==> src/rtl/seq_arb_if.sv <==
// Handshake and detector-side signals of the two-requester serializing arbiter.
// The slave modport is the arbiter's view; the master modport is the environment's.
interface seq_arb_if #(
  parameter int DATA_WIDTH = 16,
  parameter int CNT_WIDTH  = 4,
  parameter int IDX_WIDTH  = 5
);
  logic                  in0_valid;
  logic                  in0_ready;
  logic [DATA_WIDTH-1:0] in0_data;
  logic                  in1_valid;
  logic                  in1_ready;
  logic [DATA_WIDTH-1:0] in1_data;
  logic                  seq_bit;
  logic                  det_hit;
  logic                  done;
  logic                  done_id;
  logic [CNT_WIDTH-1:0]  hit_cnt;
  logic                  hit_any;
  logic [IDX_WIDTH-1:0]  first_idx;

  modport slave (
    input  in0_valid, in0_data, in1_valid, in1_data, det_hit,
    output in0_ready, in1_ready, seq_bit, done, done_id, hit_cnt, hit_any, first_idx
  );

  modport master (
    output in0_valid, in0_data, in1_valid, in1_data, det_hit,
    input  in0_ready, in1_ready, seq_bit, done, done_id, hit_cnt, hit_any, first_idx
  );
endinterface

==> src/rtl/seq_arb.sv <==
// Round-robin arbiter that serializes one requester word MSB first into an external
// sequence detector and reports how many times, and first where, the detector matched.
module seq_arb #(
  parameter int DATA_WIDTH = 16,
  parameter int CNT_WIDTH  = 4,
  parameter int IDX_WIDTH  = 5
) (
  input logic   clk,
  input logic   rst_n,
  seq_arb_if.slave bus
);

  localparam int BCW = (DATA_WIDTH > 1) ? $clog2(DATA_WIDTH) : 1;

  typedef enum logic [1:0] {IDLE, SHIFT, DRAIN, DONE} state_t;

  state_t                state;
  logic                  last_grant;
  logic                  granted;
  logic                  accept;
  logic                  sample_en;
  logic                  last_bit;
  logic [DATA_WIDTH-1:0] data_sel;
  logic [DATA_WIDTH-1:0] shift_reg;
  logic [BCW-1:0]        bit_cnt;
  logic [IDX_WIDTH-1:0]  samp_idx;

  logic                  seq_bit_q;
  logic                  done_q;
  logic                  done_id_q;
  logic [CNT_WIDTH-1:0]  hit_cnt_q;
  logic                  hit_any_q;
  logic [IDX_WIDTH-1:0]  first_idx_q;

  always_comb begin
    // NOTE: every combinational output gets a default first so no path leaves it unassigned (no latch).
    granted = ~last_grant;
    if (bus.in0_valid && !bus.in1_valid) begin
      granted = 1'b0;
    end else if (bus.in1_valid && !bus.in0_valid) begin
      granted = 1'b1;
    end
    accept    = (state == IDLE) && (granted ? bus.in1_valid : bus.in0_valid);
    data_sel  = granted ? bus.in1_data : bus.in0_data;
    // det_hit for bit k is valid two edges after bit k was launched.
    sample_en = ((state == SHIFT) && (bit_cnt != '0)) || (state == DRAIN);
    last_bit  = (bit_cnt == BCW'(DATA_WIDTH - 1));
  end

  assign bus.in0_ready = (state == IDLE) && !granted;
  assign bus.in1_ready = (state == IDLE) &&  granted;
  assign bus.seq_bit   = seq_bit_q;
  assign bus.done      = done_q;
  assign bus.done_id   = done_id_q;
  assign bus.hit_cnt   = hit_cnt_q;
  assign bus.hit_any   = hit_any_q;
  assign bus.first_idx = first_idx_q;

  // NOTE: the word buffer is pure datapath; it is always loaded before use, so it carries no reset.
  always_ff @(posedge clk) begin
    if (accept) begin
      shift_reg <= data_sel << 1;
    end else if (state == SHIFT) begin
      shift_reg <= shift_reg << 1;
    end
  end

  always_ff @(posedge clk or negedge rst_n) begin
    if (!rst_n) begin
      state       <= IDLE;
      last_grant  <= 1'b1;
      bit_cnt     <= '0;
      samp_idx    <= '0;
      seq_bit_q   <= 1'b0;
      done_q      <= 1'b0;
      done_id_q   <= 1'b0;
      hit_cnt_q   <= '0;
      hit_any_q   <= 1'b0;
      first_idx_q <= '0;
    end else begin
      // NOTE: non-blocking assignments so every register updates from pre-edge values.
      done_q <= 1'b0;

      if (sample_en) begin
        samp_idx <= samp_idx + 1'b1;
        if (bus.det_hit) begin
          if (hit_cnt_q != '1) begin
            hit_cnt_q <= hit_cnt_q + 1'b1;
          end
          if (!hit_any_q) begin
            hit_any_q   <= 1'b1;
            first_idx_q <= samp_idx;
          end
        end
      end

      unique case (state)
        IDLE: begin
          if (accept) begin
            state       <= SHIFT;
            last_grant  <= granted;
            done_id_q   <= granted;
            hit_cnt_q   <= '0;
            hit_any_q   <= 1'b0;
            first_idx_q <= '0;
            bit_cnt     <= '0;
            samp_idx    <= '0;
            seq_bit_q   <= data_sel[DATA_WIDTH-1];
          end
        end
        SHIFT: begin
          bit_cnt <= bit_cnt + 1'b1;
          if (last_bit) begin
            seq_bit_q <= 1'b0;
            state     <= DRAIN;
          end else begin
            seq_bit_q <= shift_reg[DATA_WIDTH-1];
          end
        end
        DRAIN: begin
          done_q <= 1'b1;
          state  <= DONE;
        end
        DONE: begin
          state <= IDLE;
        end
        default: begin
          state <= IDLE;
        end
      endcase
    end
  end

endmodule

==> src/flat_wrapper.sv <==
// flat-port wrapper written by rule: the top's interface ports become plain ports
module seq_arb_flat 
#(
  parameter int DATA_WIDTH = 16,
  parameter int CNT_WIDTH  = 4,
  parameter int IDX_WIDTH  = 5
)
  (clk, rst_n, bus_in0_valid, bus_in0_data, bus_in1_valid, bus_in1_data, bus_det_hit, bus_in0_ready, bus_in1_ready, bus_seq_bit, bus_done, bus_done_id, bus_hit_cnt, bus_hit_any, bus_first_idx);
  seq_arb_if #(.DATA_WIDTH(DATA_WIDTH), .CNT_WIDTH(CNT_WIDTH), .IDX_WIDTH(IDX_WIDTH)) bus_i ();
  input logic clk;
  input logic rst_n;
  input wire logic [$bits(bus_i.in0_valid)-1:0] bus_in0_valid;
  input wire logic [$bits(bus_i.in0_data)-1:0] bus_in0_data;
  input wire logic [$bits(bus_i.in1_valid)-1:0] bus_in1_valid;
  input wire logic [$bits(bus_i.in1_data)-1:0] bus_in1_data;
  input wire logic [$bits(bus_i.det_hit)-1:0] bus_det_hit;
  output wire logic [$bits(bus_i.in0_ready)-1:0] bus_in0_ready;
  output wire logic [$bits(bus_i.in1_ready)-1:0] bus_in1_ready;
  output wire logic [$bits(bus_i.seq_bit)-1:0] bus_seq_bit;
  output wire logic [$bits(bus_i.done)-1:0] bus_done;
  output wire logic [$bits(bus_i.done_id)-1:0] bus_done_id;
  output wire logic [$bits(bus_i.hit_cnt)-1:0] bus_hit_cnt;
  output wire logic [$bits(bus_i.hit_any)-1:0] bus_hit_any;
  output wire logic [$bits(bus_i.first_idx)-1:0] bus_first_idx;
  assign bus_i.in0_valid = bus_in0_valid;
  assign bus_i.in0_data = bus_in0_data;
  assign bus_i.in1_valid = bus_in1_valid;
  assign bus_i.in1_data = bus_in1_data;
  assign bus_i.det_hit = bus_det_hit;
  assign bus_in0_ready = bus_i.in0_ready;
  assign bus_in1_ready = bus_i.in1_ready;
  assign bus_seq_bit = bus_i.seq_bit;
  assign bus_done = bus_i.done;
  assign bus_done_id = bus_i.done_id;
  assign bus_hit_cnt = bus_i.hit_cnt;
  assign bus_hit_any = bus_i.hit_any;
  assign bus_first_idx = bus_i.first_idx;
  seq_arb #(.DATA_WIDTH(DATA_WIDTH), .CNT_WIDTH(CNT_WIDTH), .IDX_WIDTH(IDX_WIDTH)) u_core (.clk(clk), .rst_n(rst_n), .bus(bus_i));
endmodule
==> config.mk <==
export PLATFORM = asap7
export DESIGN_NAME = seq_arb_flat
export DESIGN_NICKNAME = d
export VERILOG_FILES = /design/src/rtl/seq_arb_if.sv /design/src/rtl/seq_arb.sv /design/src/flat_wrapper.sv
export SDC_FILE = /design/constraint.sdc
export NUM_CORES = 1
export LEC_CHECK = 0
export ABC_AREA = 1
export BUFFER_PORTS_ARGS = -buffer_cell BUFx4_ASAP7_75t_R
export CORE_AREA = 0.8 0.8 12.2 12.4
export CORNER = BC
export DETAILED_ROUTE_END_ITERATION = 8
export DIE_AREA = 0 0 13 13.2
export GPL_TIMING_DRIVEN = 0
export PLACE_DENSITY_LB_ADDON = 0.05
export REMOVE_ABC_BUFFERS = 1
export SYNTH_ARGS = -nofsm -noshare
export SYNTH_HDL_FRONTEND = slang
export SYNTH_SLANG_ARGS = --single-unit
==> constraint.sdc <==
# times in ps, capacitances in fF
create_clock -name clk -period 270 [get_ports clk]
set_input_delay 54 -clock clk [delete_from_list [all_inputs] [get_ports clk]]
set_output_delay 54 -clock clk [all_outputs]
set_load 0.5 [all_outputs]
==> flow_metrics.py, run 1 <==
metrics = {
    "pwr": {
        "switching_share_pct": 44.2,
        "p_int_uw": 793,
        "clkPwrFrac_pct": 9.3,
        "irDropWorstVdd_mv": 6.80,
        "comb_power_share_pct": 57.9,
        "switchingPower_uw": 629,
        "power_uw": 1420,
        "p_leak_uw": 0.0246,
        "power.density_mw_per_mm2": 30600,
        "power_frac_seq_pct": 32.8,
    },
    "finish": {
        "syn2layout_area_growth_pct": 21.9,
        "final_area_um2": 46.5,
        "multiInputGateArea_um2": 21.2,
        "final_core_util_pct": 36.2,
        "largest_register_ffs": 15,
        "num-nets-final": 415,
        "diodes": 0,
        "fill_cells": 681,
        "finalNonFillerCells": 463,
        "drive_gt1_share_pct": 30.1,
        "seq_area_um2": 13.9,
    },
    "place": {
        "place_area_um2": 45.7,
        "gp_congestion": 0.493,
        "place_inst": 454,
        "dp_hpwl_um": 471,
        "portBuffers": 51,
    },
    "clock_tree": {
        "tritoncts": "built",
        "htreeDepth": 2,
        "cts_sinks": 40,
        "clk_pin_slew_ps": 18,
        "cts_root_buffer": "BUFx4",
        "cts_setup_buffers": 0,
        "clock_latency_ps": 42,
        "clockBufferDepth": 2,
        "cts-buffers-inserted": 5,
        "cts_hold_buf": 0,
        "cts.repair.resized": 0,
    },
    "sta": {
        "layout_min_cycle_time_ps": 255,
        "max_freq_mhz": 3920,
        "fin_worst_skew_ps": 2.60,
        "finalCritPeriodShare_pct": 94.6,
        "slew_headroom_pct": 31.4,
        "tightest_slew_ps": 219,
        "setup_violations": 0,
        "slew_viol_final": 0,
        "holdWs_ps": 17.7,
        "hold_viol": 0,
        "rsz0062_at_grt": "false",
    },
    "global_route": {
        "grtUsagem2_pct": 11.2,
        "m4_usage_pct": 1.90,
        "grt_pass1_vias": 2654,
        "grt_busiest_layer": "M3",
        "grt_usage_pct": 5.32,
        "grt_overflow": 0,
        "grt_max_degree": 36,
        "gr-usage-m3_pct": 11.2,
        "grt_pass1_wl_mm": 1.17,
    },
    "floorplan": {
        "start_util_pct": 29.7,
        "core_um2": 129,
        "die_x_um": 13,
        "die-area_um2": 172,
        "row_count": 42,
        "io_pins": 52,
        "dieHeight_um": 13.2,
    },
    "worst_setup_path": {
        "critical_path_buf_inv_count": 1,
        "path_max_fanout": 23,
        "critPathKind": "reg2reg",
        "slowest_delay_ps": 60,
        "critPathCaptureType": "flop",
        "arrival_ps": 284,
        "crit_required_ps": 299,
        "crit_slowest_cell": "DFFASRHQNx1",
        "crit_chain": "NAND2x1, NOR2x2, NOR2x2, INVx1, OA21x2, AOI21x1",
        "crit_top_cell": "NOR2x2",
        "path_delay_family": "simple AND/OR/NAND/NOR gates",
        "critPathLaunchType": "flop",
    },
    "detailed_routing": {
        "postRouteAntennaNets": 0,
        "wl_um": 690,
        "vias_per_cell": 5.47,
        "routedWlPerCell_um": 1.49,
        "drtIter0Drc": 33,
        "vias": 2534,
        "route.detailed.drc": 0,
        "drt_pre_antenna_iters": 2,
    },
    "synth": {
        "synth_top_area_share_pct": 24.8,
        "synthCells": 309,
        "synth_seq_area_share_pct": 36.3,
        "synth_cell_types": 25,
        "synth_area_per_cell_um2": 0.123,
        "ys.warnings.count": 1,
        "ys_seq_elements": 40,
        "synth_top_area_cell": "DFFASRHQNx1",
        "synth_area_um2": 38.2,
        "synth.area.top_cells": "DFFASRHQNx1 25%, DFFHQNx1 11%, AOI21x1 10%",
    },
    "job": {
        "max_cap_viol_count": 0,
    },
    "status": {
        "outcome": "complete, no violations",
    },
    "hold_path": {
        "hold_class": "in2async",
    },
}
power groups by stage:
stage	registers [uW]	logic (uW)	clock network, uW
6_report	466	823	132
5_1_grt	474	878	143
4_1_cts	468	841	137
3_5_place_dp	474	844	0
3_3_place_gp	474	841	0
2_1_floorplan	462	694	0
path summary, 6_finish.rpt:
path / to / cells after the start / start / slack (ps)
setup / recovery: u_core.bus.seq_bit / 6 / u_core.state[1] / 15
hold / removal: u_core.bus.first_idx[2] / 1 / rst_n / 18
setup reg to reg: u_core.bus.seq_bit / 6 / u_core.state[1] / 15
hold reg to reg: u_core.shift_reg[1] / 1 / u_core.shift_reg[1] / 37
max in group asynchronous: u_core.last_grant / 1 / rst_n / 220
min in group clk: u_core.shift_reg[1] / 3 / bus_in0_data[0] / 29
stage by stage:
step | setup slack (ps) | TNS [ps]
after detailed placement | -41.9 | -402
after global placement | -40.7 | -408
final | 14.7 | 0
after global routing | 3.16 | 0
after floorplan | 5.14 | 0
after CTS | 6.99 | 0
synth_stat cells (all sizes together):
master / count
AOI21: 33
NOR2: 44
OA21: 7
AO32: 1
OR2: 1
TIEHI: 1
OAI21: 27
INV: 44
AND2: 33
XOR2: 4
DFFASRHQN: 25
AO21: 23
AND3: 1
NAND3: 1
NAND2: 31
OAI22: 2
BUF: 14
XNOR2: 1
MAJ: 1
DFFHQN: 15
layer usage:
| layer | wire length (um) | up-vias | share of wire, % |
|---|---|---|---|
| M4 | 36 | 27 | 5.2 |
| M6 | 0 | 0 | 0 |
| M7 | 0 | - | 0 |
| M3 | 345 | 78 | 50 |
| M5 | 18 | 0 | 2.6 |
| M1 | - | 1081 | - |
| M2 | 289 | 1348 | 42 |
cell type report:
type	count	area share, %
clock buffer	8	1.57
inverter	44	4.33
multi-input combinational	211	45.5
sequential	40	29.8
tap	84	5.27
tie	25	2.35
timing repair buffer	51	11.2
cell families (layout without fill, tap and decap cells):
logic type | Yosys count | after routing | synth area share (%)
AO/OA/AOI/OAI | 93 | 93 | 26.6
XOR/XNOR | 5 | 5 | 2.10
adder cells (fa/ha/maj) | 1 | 1 | 0.344
buffers and inverters | 58 | 103 | 8.33
flip-flops | 40 | 40 | 36.3
other | 1 | 25 | 0.115
AND/OR/NAND/NOR | 111 | 112 | 26.3
what timing repair did:
action                                  in CTS  in global routing
hold endpoints to repair                     0                  0
endpoints found under the setup margin      20                  1
cloned                                       1                  0
pin swaps                                    1                  1
cell usage in the layout, fill, tap and decap left out, drive strengths merged:
| cell | netlist | layout |
|---|---|---|
| BUF | 14 | 59 |
| NOR2 | 44 | 45 |
| INV | 44 | 44 |
| AND2 | 33 | 33 |
| AOI21 | 33 | 33 |
| NAND2 | 31 | 31 |
| OAI21 | 27 | 27 |
| DFFASRHQN | 25 | 25 |
| TIEHI | 1 | 25 |
| AO21 | 23 | 23 |
| DFFHQN | 15 | 15 |
| OA21 | 7 | 7 |
| XOR2 | 4 | 4 |
| OAI22 | 2 | 2 |
| NAND3 | 1 | 1 |
| XNOR2 | 1 | 1 |
| MAJ | 1 | 1 |
| AND3 | 1 | 1 |
| OR2 | 1 | 1 |
| AO32 | 1 | 1 |
No activity file was read; power rests on OpenSTA's default activity.
==> run 2, diff against run 1 <==
- CORE_AREA: 0.8 0.8 12.2 12.4 -> 0.8 0.8 11.2 13.5
- DIE_AREA: 0 0 13 13.2 -> 0 0 12 14.3
==> run 2 against run 1 <==
Net effect:
- non-clock buffer count did not move
- power rose by 0.34%
- via count rose by 1.5%
- combinational power barely moved
- final cell count rose by 2.2%
==> flow_metrics.py, run 2 (synthesized netlist as in run 1, its figures left out) <==
metrics = {
    "pwr": {
        "switching_share_pct": 44.6,
        "switchingPower_uw": 636,
        "p_int_uw": 791,
        "power_uw": 1430,
        "irDropWorstVdd_mv": 7.46,
        "power.density_mw_per_mm2": 30500,
        "clkPwrFrac_pct": 9.5,
        "power_frac_seq_pct": 32.7,
        "comb_power_share_pct": 57.8,
        "p_leak_uw": 0.0247,
    },
    "finish": {
        "drive_gt1_share_pct": 30.1,
        "final_common_cell": "BUFx4",
        "final_area_um2": 46.8,
        "syn2layout_area_growth_pct": 22.7,
        "layout_common_cells": "57 x BUFx4, 43 x NOR2x1, 40 x INVx1, 33 x AND2x2, 33 x AOI21x1",
        "largest_register_ffs": 15,
        "finalNonFillerCells": 473,
        "diodes": 0,
        "num-nets-final": 415,
    },
    "worst_setup_path": {
        "crit_chain": "MAJx2, AND3x1, BUFx4",
        "slowest_delay_ps": 59,
        "reg2reg_depth": 6,
        "rr_startpoint": "u_core.state[1]",
        "ff2ff_setup_slack_ps": 17,
        "critical_path_buf_inv_count": 1,
        "arrival_ps": 201,
        "critPathCaptureType": "output port",
        "critPathLaunchType": "flop",
        "crit_required_ps": 216,
        "path_delay_family": "adder cells",
        "path_max_fanout": 35,
        "critPathKind": "reg2out",
        "r2r-end": "u_core.bus.seq_bit",
        "crit_slowest_cell": "MAJx2",
    },
    "job": {
        "max_cap_viol_count": 0,
    },
    "clock_tree": {
        "cts-buffers-inserted": 5,
        "cts_sinks": 40,
        "clk_pin_slew_ps": 19,
        "cts_root_buffer": "BUFx4",
        "clock_latency_ps": 43,
        "htreeDepth": 2,
        "tritoncts": "built",
        "cts_setup_buffers": 0,
        "clockBufferDepth": 2,
        "cts.repair.resized": 0,
    },
    "place": {
        "place_ws_ps": -43.3,
        "place_area_um2": 46.0,
        "dp_hpwl_um": 485,
        "place_inst": 464,
        "gp_congestion": 0.511,
        "portBuffers": 51,
    },
    "global_route": {
        "grt_usage_pct": 5.29,
        "grt_pass1_wl_mm": 1.17,
        "grt_pass1_vias": 2668,
        "grt_overflow": 0,
        "grt_max_degree": 36,
    },
    "sta": {
        "tightest_slew_ps": 223,
        "slew_headroom_pct": 30.3,
        "layout_min_cycle_time_ps": 255,
        "finalCritPeriodShare_pct": 94.6,
        "setup_violations": 0,
        "slew_viol_final": 0,
        "hold_viol": 0,
        "worst_slack_ps": 14.5,
        "fin_worst_skew_ps": 3.10,
        "rsz0062_at_grt": "false",
        "max_freq_mhz": 3910,
    },
    "floorplan": {
        "core_um2": 132,
        "start_util_pct": 29.0,
        "io_pins": 52,
        "dieHeight_um": 14.3,
        "row_count": 47,
        "die-area_um2": 172,
        "die_x_um": 12,
    },
    "status": {
        "outcome": "complete, no violations",
    },
    "detailed_routing": {
        "routedWlPerCell_um": 1.50,
        "vias_per_cell": 5.44,
        "drt-m2-wl_um": 275,
        "highest_layer": "M5",
        "wl_um": 710,
        "vias": 2571,
        "drtIter0Drc": 58,
        "wl_m4_um": 32,
        "postRouteAntennaNets": 0,
        "drt_pre_antenna_iters": 2,
        "wl_m3_um": 378,
        "route.detailed.drc": 0,
    },
    "hold_path": {
        "hold_class": "in2async",
    },
}
[run 2: final cells by class]
cell class                      count  area (um2)
Fill cell                         732        84.7
Tap cell                           94        2.74
Sequential cell                    40        13.9
Inverter                           44        2.01
Clock buffer                        6       0.612
Timing Repair Buffer               51        5.21
Tie cell                           25        1.09
Multi-Input combinational cell    211        21.2
Clock inverter                      2       0.146
[run 2: worst max-delay path by stage]
stage | depth (start not counted) | start | end
3_5_place_dp | 6 | u_core.state[1] | u_core.bus.seq_bit
6_report | 3 | u_core.last_grant | bus_in1_ready
3_3_place_gp | 6 | u_core.state[1] | u_core.bus.seq_bit
2_1_floorplan | 6 | u_core.state[1] | u_core.bus.seq_bit
5_1_grt | 6 | u_core.state[1] | u_core.bus.seq_bit
4_1_cts | 6 | u_core.state[1] | u_core.bus.seq_bit
[run 2: power by group through the flow]
stage | Clock (uW) | Combinational (uW) | Sequential, uW
CTS | 140 | 843 | 468
floorplan | 0 | 694 | 462
detailed placement | 0 | 845 | 474
global placement | 0 | 842 | 475
finish | 136 | 825 | 466
global route | 148 | 877 | 475
[run 2: metrics by stage]
| stage | TNS (ps) | hold slack, ps | util, % |
|---|---|---|---|
| 3_3_place_gp | -392 | 36.6 | 35.0 |
| 3_5_place_dp | -417 | 36.2 | 35.0 |
| 4_1_cts | 0 | 18.2 | 35.6 |
| 2_1_floorplan | 0 | 28.2 | - |
| 5_1_grt | 0 | 17.1 | 35.6 |
| 6_report | 0 | 17.5 | 35.6 |
[run 2: layer usage]
layer / up-vias / GRT usage (%)
M1: 1081 / -
M2: 1392 / 10.4
M3: 69 / 11.6
M4: 29 / 1.83
M5: 0 / 1.73
M6: 0 / 0
M7: - / 0
[run 2: timing repair]
action                                  4_1_cts  5_1_grt
endpoints found under the setup margin       20        1
hold buffers                                  0        0
cloned                                        1        0
pin swaps                                     1        1
==> run 3, diff against run 2 <==
- CORE_AREA: 0.8 0.8 11.2 13.5 -> 1 1 11.4 13.7
- DIE_AREA: 0 0 12 14.3 -> 0 0 12.4 14.7
==> run 3 against run 2 <==
Net effect:
- maximum frequency grew 1.2%
- combinational power shrank 0.5%
- hold slack gained 0.58 ps
- clock skew shrank 0.78 ps
- sequential power is essentially flat
- critical path depth grew 3
- global-route usage shrank 0.11 points
- largest cell class unchanged
- highest routed layer unchanged
==> flow_metrics.py, run 3 (synthesized netlist as in run 1, its figures left out) <==
metrics = {
    "place": {
        "dp_hpwl_um": 487,
        "place_area_um2": 45.9,
        "gp_congestion": 0.507,
        "portBuffers": 51,
    },
    "job": {
        "max_cap_viol_count": 0,
    },
    "clock_tree": {
        "cts.repair.resized": 0,
        "tritoncts": "built",
        "clock_latency_ps": 43,
        "cts-buffers-inserted": 5,
        "cts_root_buffer": "BUFx4",
        "clk_pin_slew_ps": 18,
        "cts_hold_buf": 0,
        "cts_sinks": 40,
        "htreeDepth": 2,
        "clockBufferDepth": 2,
    },
    "worst_setup_path": {
        "crit_required_ps": 299,
        "crit_chain": "NAND2x1, NOR2x2, NOR2x2, INVx1, OA21x2, AOI21x1",
        "crit_top_cell": "NOR2x2",
        "critPathCaptureType": "flop",
        "setup.worst_path.start": "u_core.state[1]",
        "arrival_ps": 281,
        "slowest_delay_ps": 60,
        "critPathLaunchType": "flop",
        "crit_slowest_cell": "DFFASRHQNx1",
        "critPathKind": "reg2reg",
        "rr_startpoint": "u_core.state[1]",
        "path_max_fanout": 23,
        "critical_path_buf_inv_count": 1,
        "path_delay_family": "simple AND/OR/NAND/NOR gates",
    },
    "global_route": {
        "grt_overflow": 0,
        "grt_pass1_wl_mm": 1.19,
        "grt_max_degree": 36,
        "grt_pass1_vias": 2590,
        "grt_usage_pct": 5.18,
    },
    "detailed_routing": {
        "wl_um": 700,
        "routedWlPerCell_um": 1.49,
        "vias": 2541,
        "vias_per_cell": 5.39,
        "postRouteAntennaNets": 0,
        "drtIter0Drc": 28,
        "drt_pre_antenna_iters": 3,
        "route.detailed.drc": 0,
    },
    "finish": {
        "multiInputGateArea_um2": 21.2,
        "layout_common_cells": "56 x BUFx4, 43 x NOR2x1, 40 x INVx1, 33 x AND2x2, 33 x AOI21x1",
        "final_area_um2": 46.8,
        "fill_cells": 704,
        "diodes": 0,
        "seq_area_um2": 13.9,
        "largest_register_ffs": 15,
        "syn2layout_area_growth_pct": 22.7,
        "final_common_cell": "BUFx4",
        "num-nets-final": 415,
        "drive_gt1_share_pct": 30.1,
    },
    "floorplan": {
        "die-area_um2": 182,
        "die_x_um": 12.4,
        "io_pins": 52,
        "core_um2": 129,
        "start_util_pct": 29.6,
        "row_count": 46,
        "dieHeight_um": 14.7,
    },
    "status": {
        "outcome": "complete, no violations",
    },
    "pwr": {
        "power_uw": 1430,
        "power.density_mw_per_mm2": 30500,
        "irDropWorstVdd_mv": 8.64,
        "p_leak_uw": 0.0247,
    },
    "sta": {
        "slew_viol_final": 0,
        "tightest_slew_ps": 218,
        "setup_violations": 0,
        "hold_viol": 0,
        "finalCritPeriodShare_pct": 93.5,
        "max_freq_mhz": 3960,
        "rsz0062_at_grt": "false",
        "slew_headroom_pct": 31.8,
        "layout_min_cycle_time_ps": 252,
        "fin_worst_skew_ps": 2.31,
    },
    "hold_path": {
        "hold_class": "in2async",
    },
}
[run 3: cell count changes in the layout (fill, tap and decap cells not counted)]
cell,delta
BUFx4f,+2
BUFx4,-1
INVx3,-1
[run 3: final cells by class]
class                      instances  area share (%)
inverter                          44            4.30
clock buffer                       7            1.59
tap                               92            5.73
tie                               25            2.33
sequential                        40            29.6
clock inverter                     1           0.156
multi-input combinational        211            45.2
timing repair buffer              51            11.1
[run 3: stage by stage]
step                      util, %  setup slack, ps  setup TNS [ps]  hold slack, ps  cells
after floorplan                 -             5.14               0            28.2    319
after global placement       35.7            -41.2            -369            36.4    462
after detailed placement     35.7            -40.1            -358            36.5    462
after CTS                    36.4             9.93               0            18.5    471
after global routing         36.4             2.65               0            18.6    471
final                        36.4             17.6               0            18.1    471
[run 3: repair_timing]
action / CTS / global route
pin swaps: 1 / 1
hold endpoints to repair: 0 / 0
setup buffers: 0 / 0
gates cloned: 1 / 0
endpoints found under the setup margin: 19 / 1
[run 3: per-layer routing]
layer / up-vias / global-route usage (%) / wire (um) / part of all wire [%]
M7: - / 0 / 0 / 0
M5: 0 / 1.75 / 27 / 3.9
M3: 79 / 10.8 / 358 / 51
M2: 1353 / 10.7 / 272 / 39
M6: 0 / 0 / 0 / 0
M1: 1081 / - / - / -
M4: 28 / 1.92 / 42 / 6.0
[run 3: final timing paths]
kind | endpoint | slack [ps] | cells after the start
worst max register to register | u_core.bus.seq_bit | 18 | 6
worst max-delay path | u_core.bus.seq_bit | 18 | 6
max in group asynchronous | u_core.last_grant | 224 | 1
worst min-delay path | u_core.bus.hit_cnt[1] | 18 | 1
worst min register to register | u_core.shift_reg[1] | 37 | 1
min in group clk | u_core.shift_reg[1] | 29 | 3
[run 3: where the power goes]
part	internal (uW)	switching (uW)
clock	64.2	78.9
sequential	371	94.3
combinational	361	460
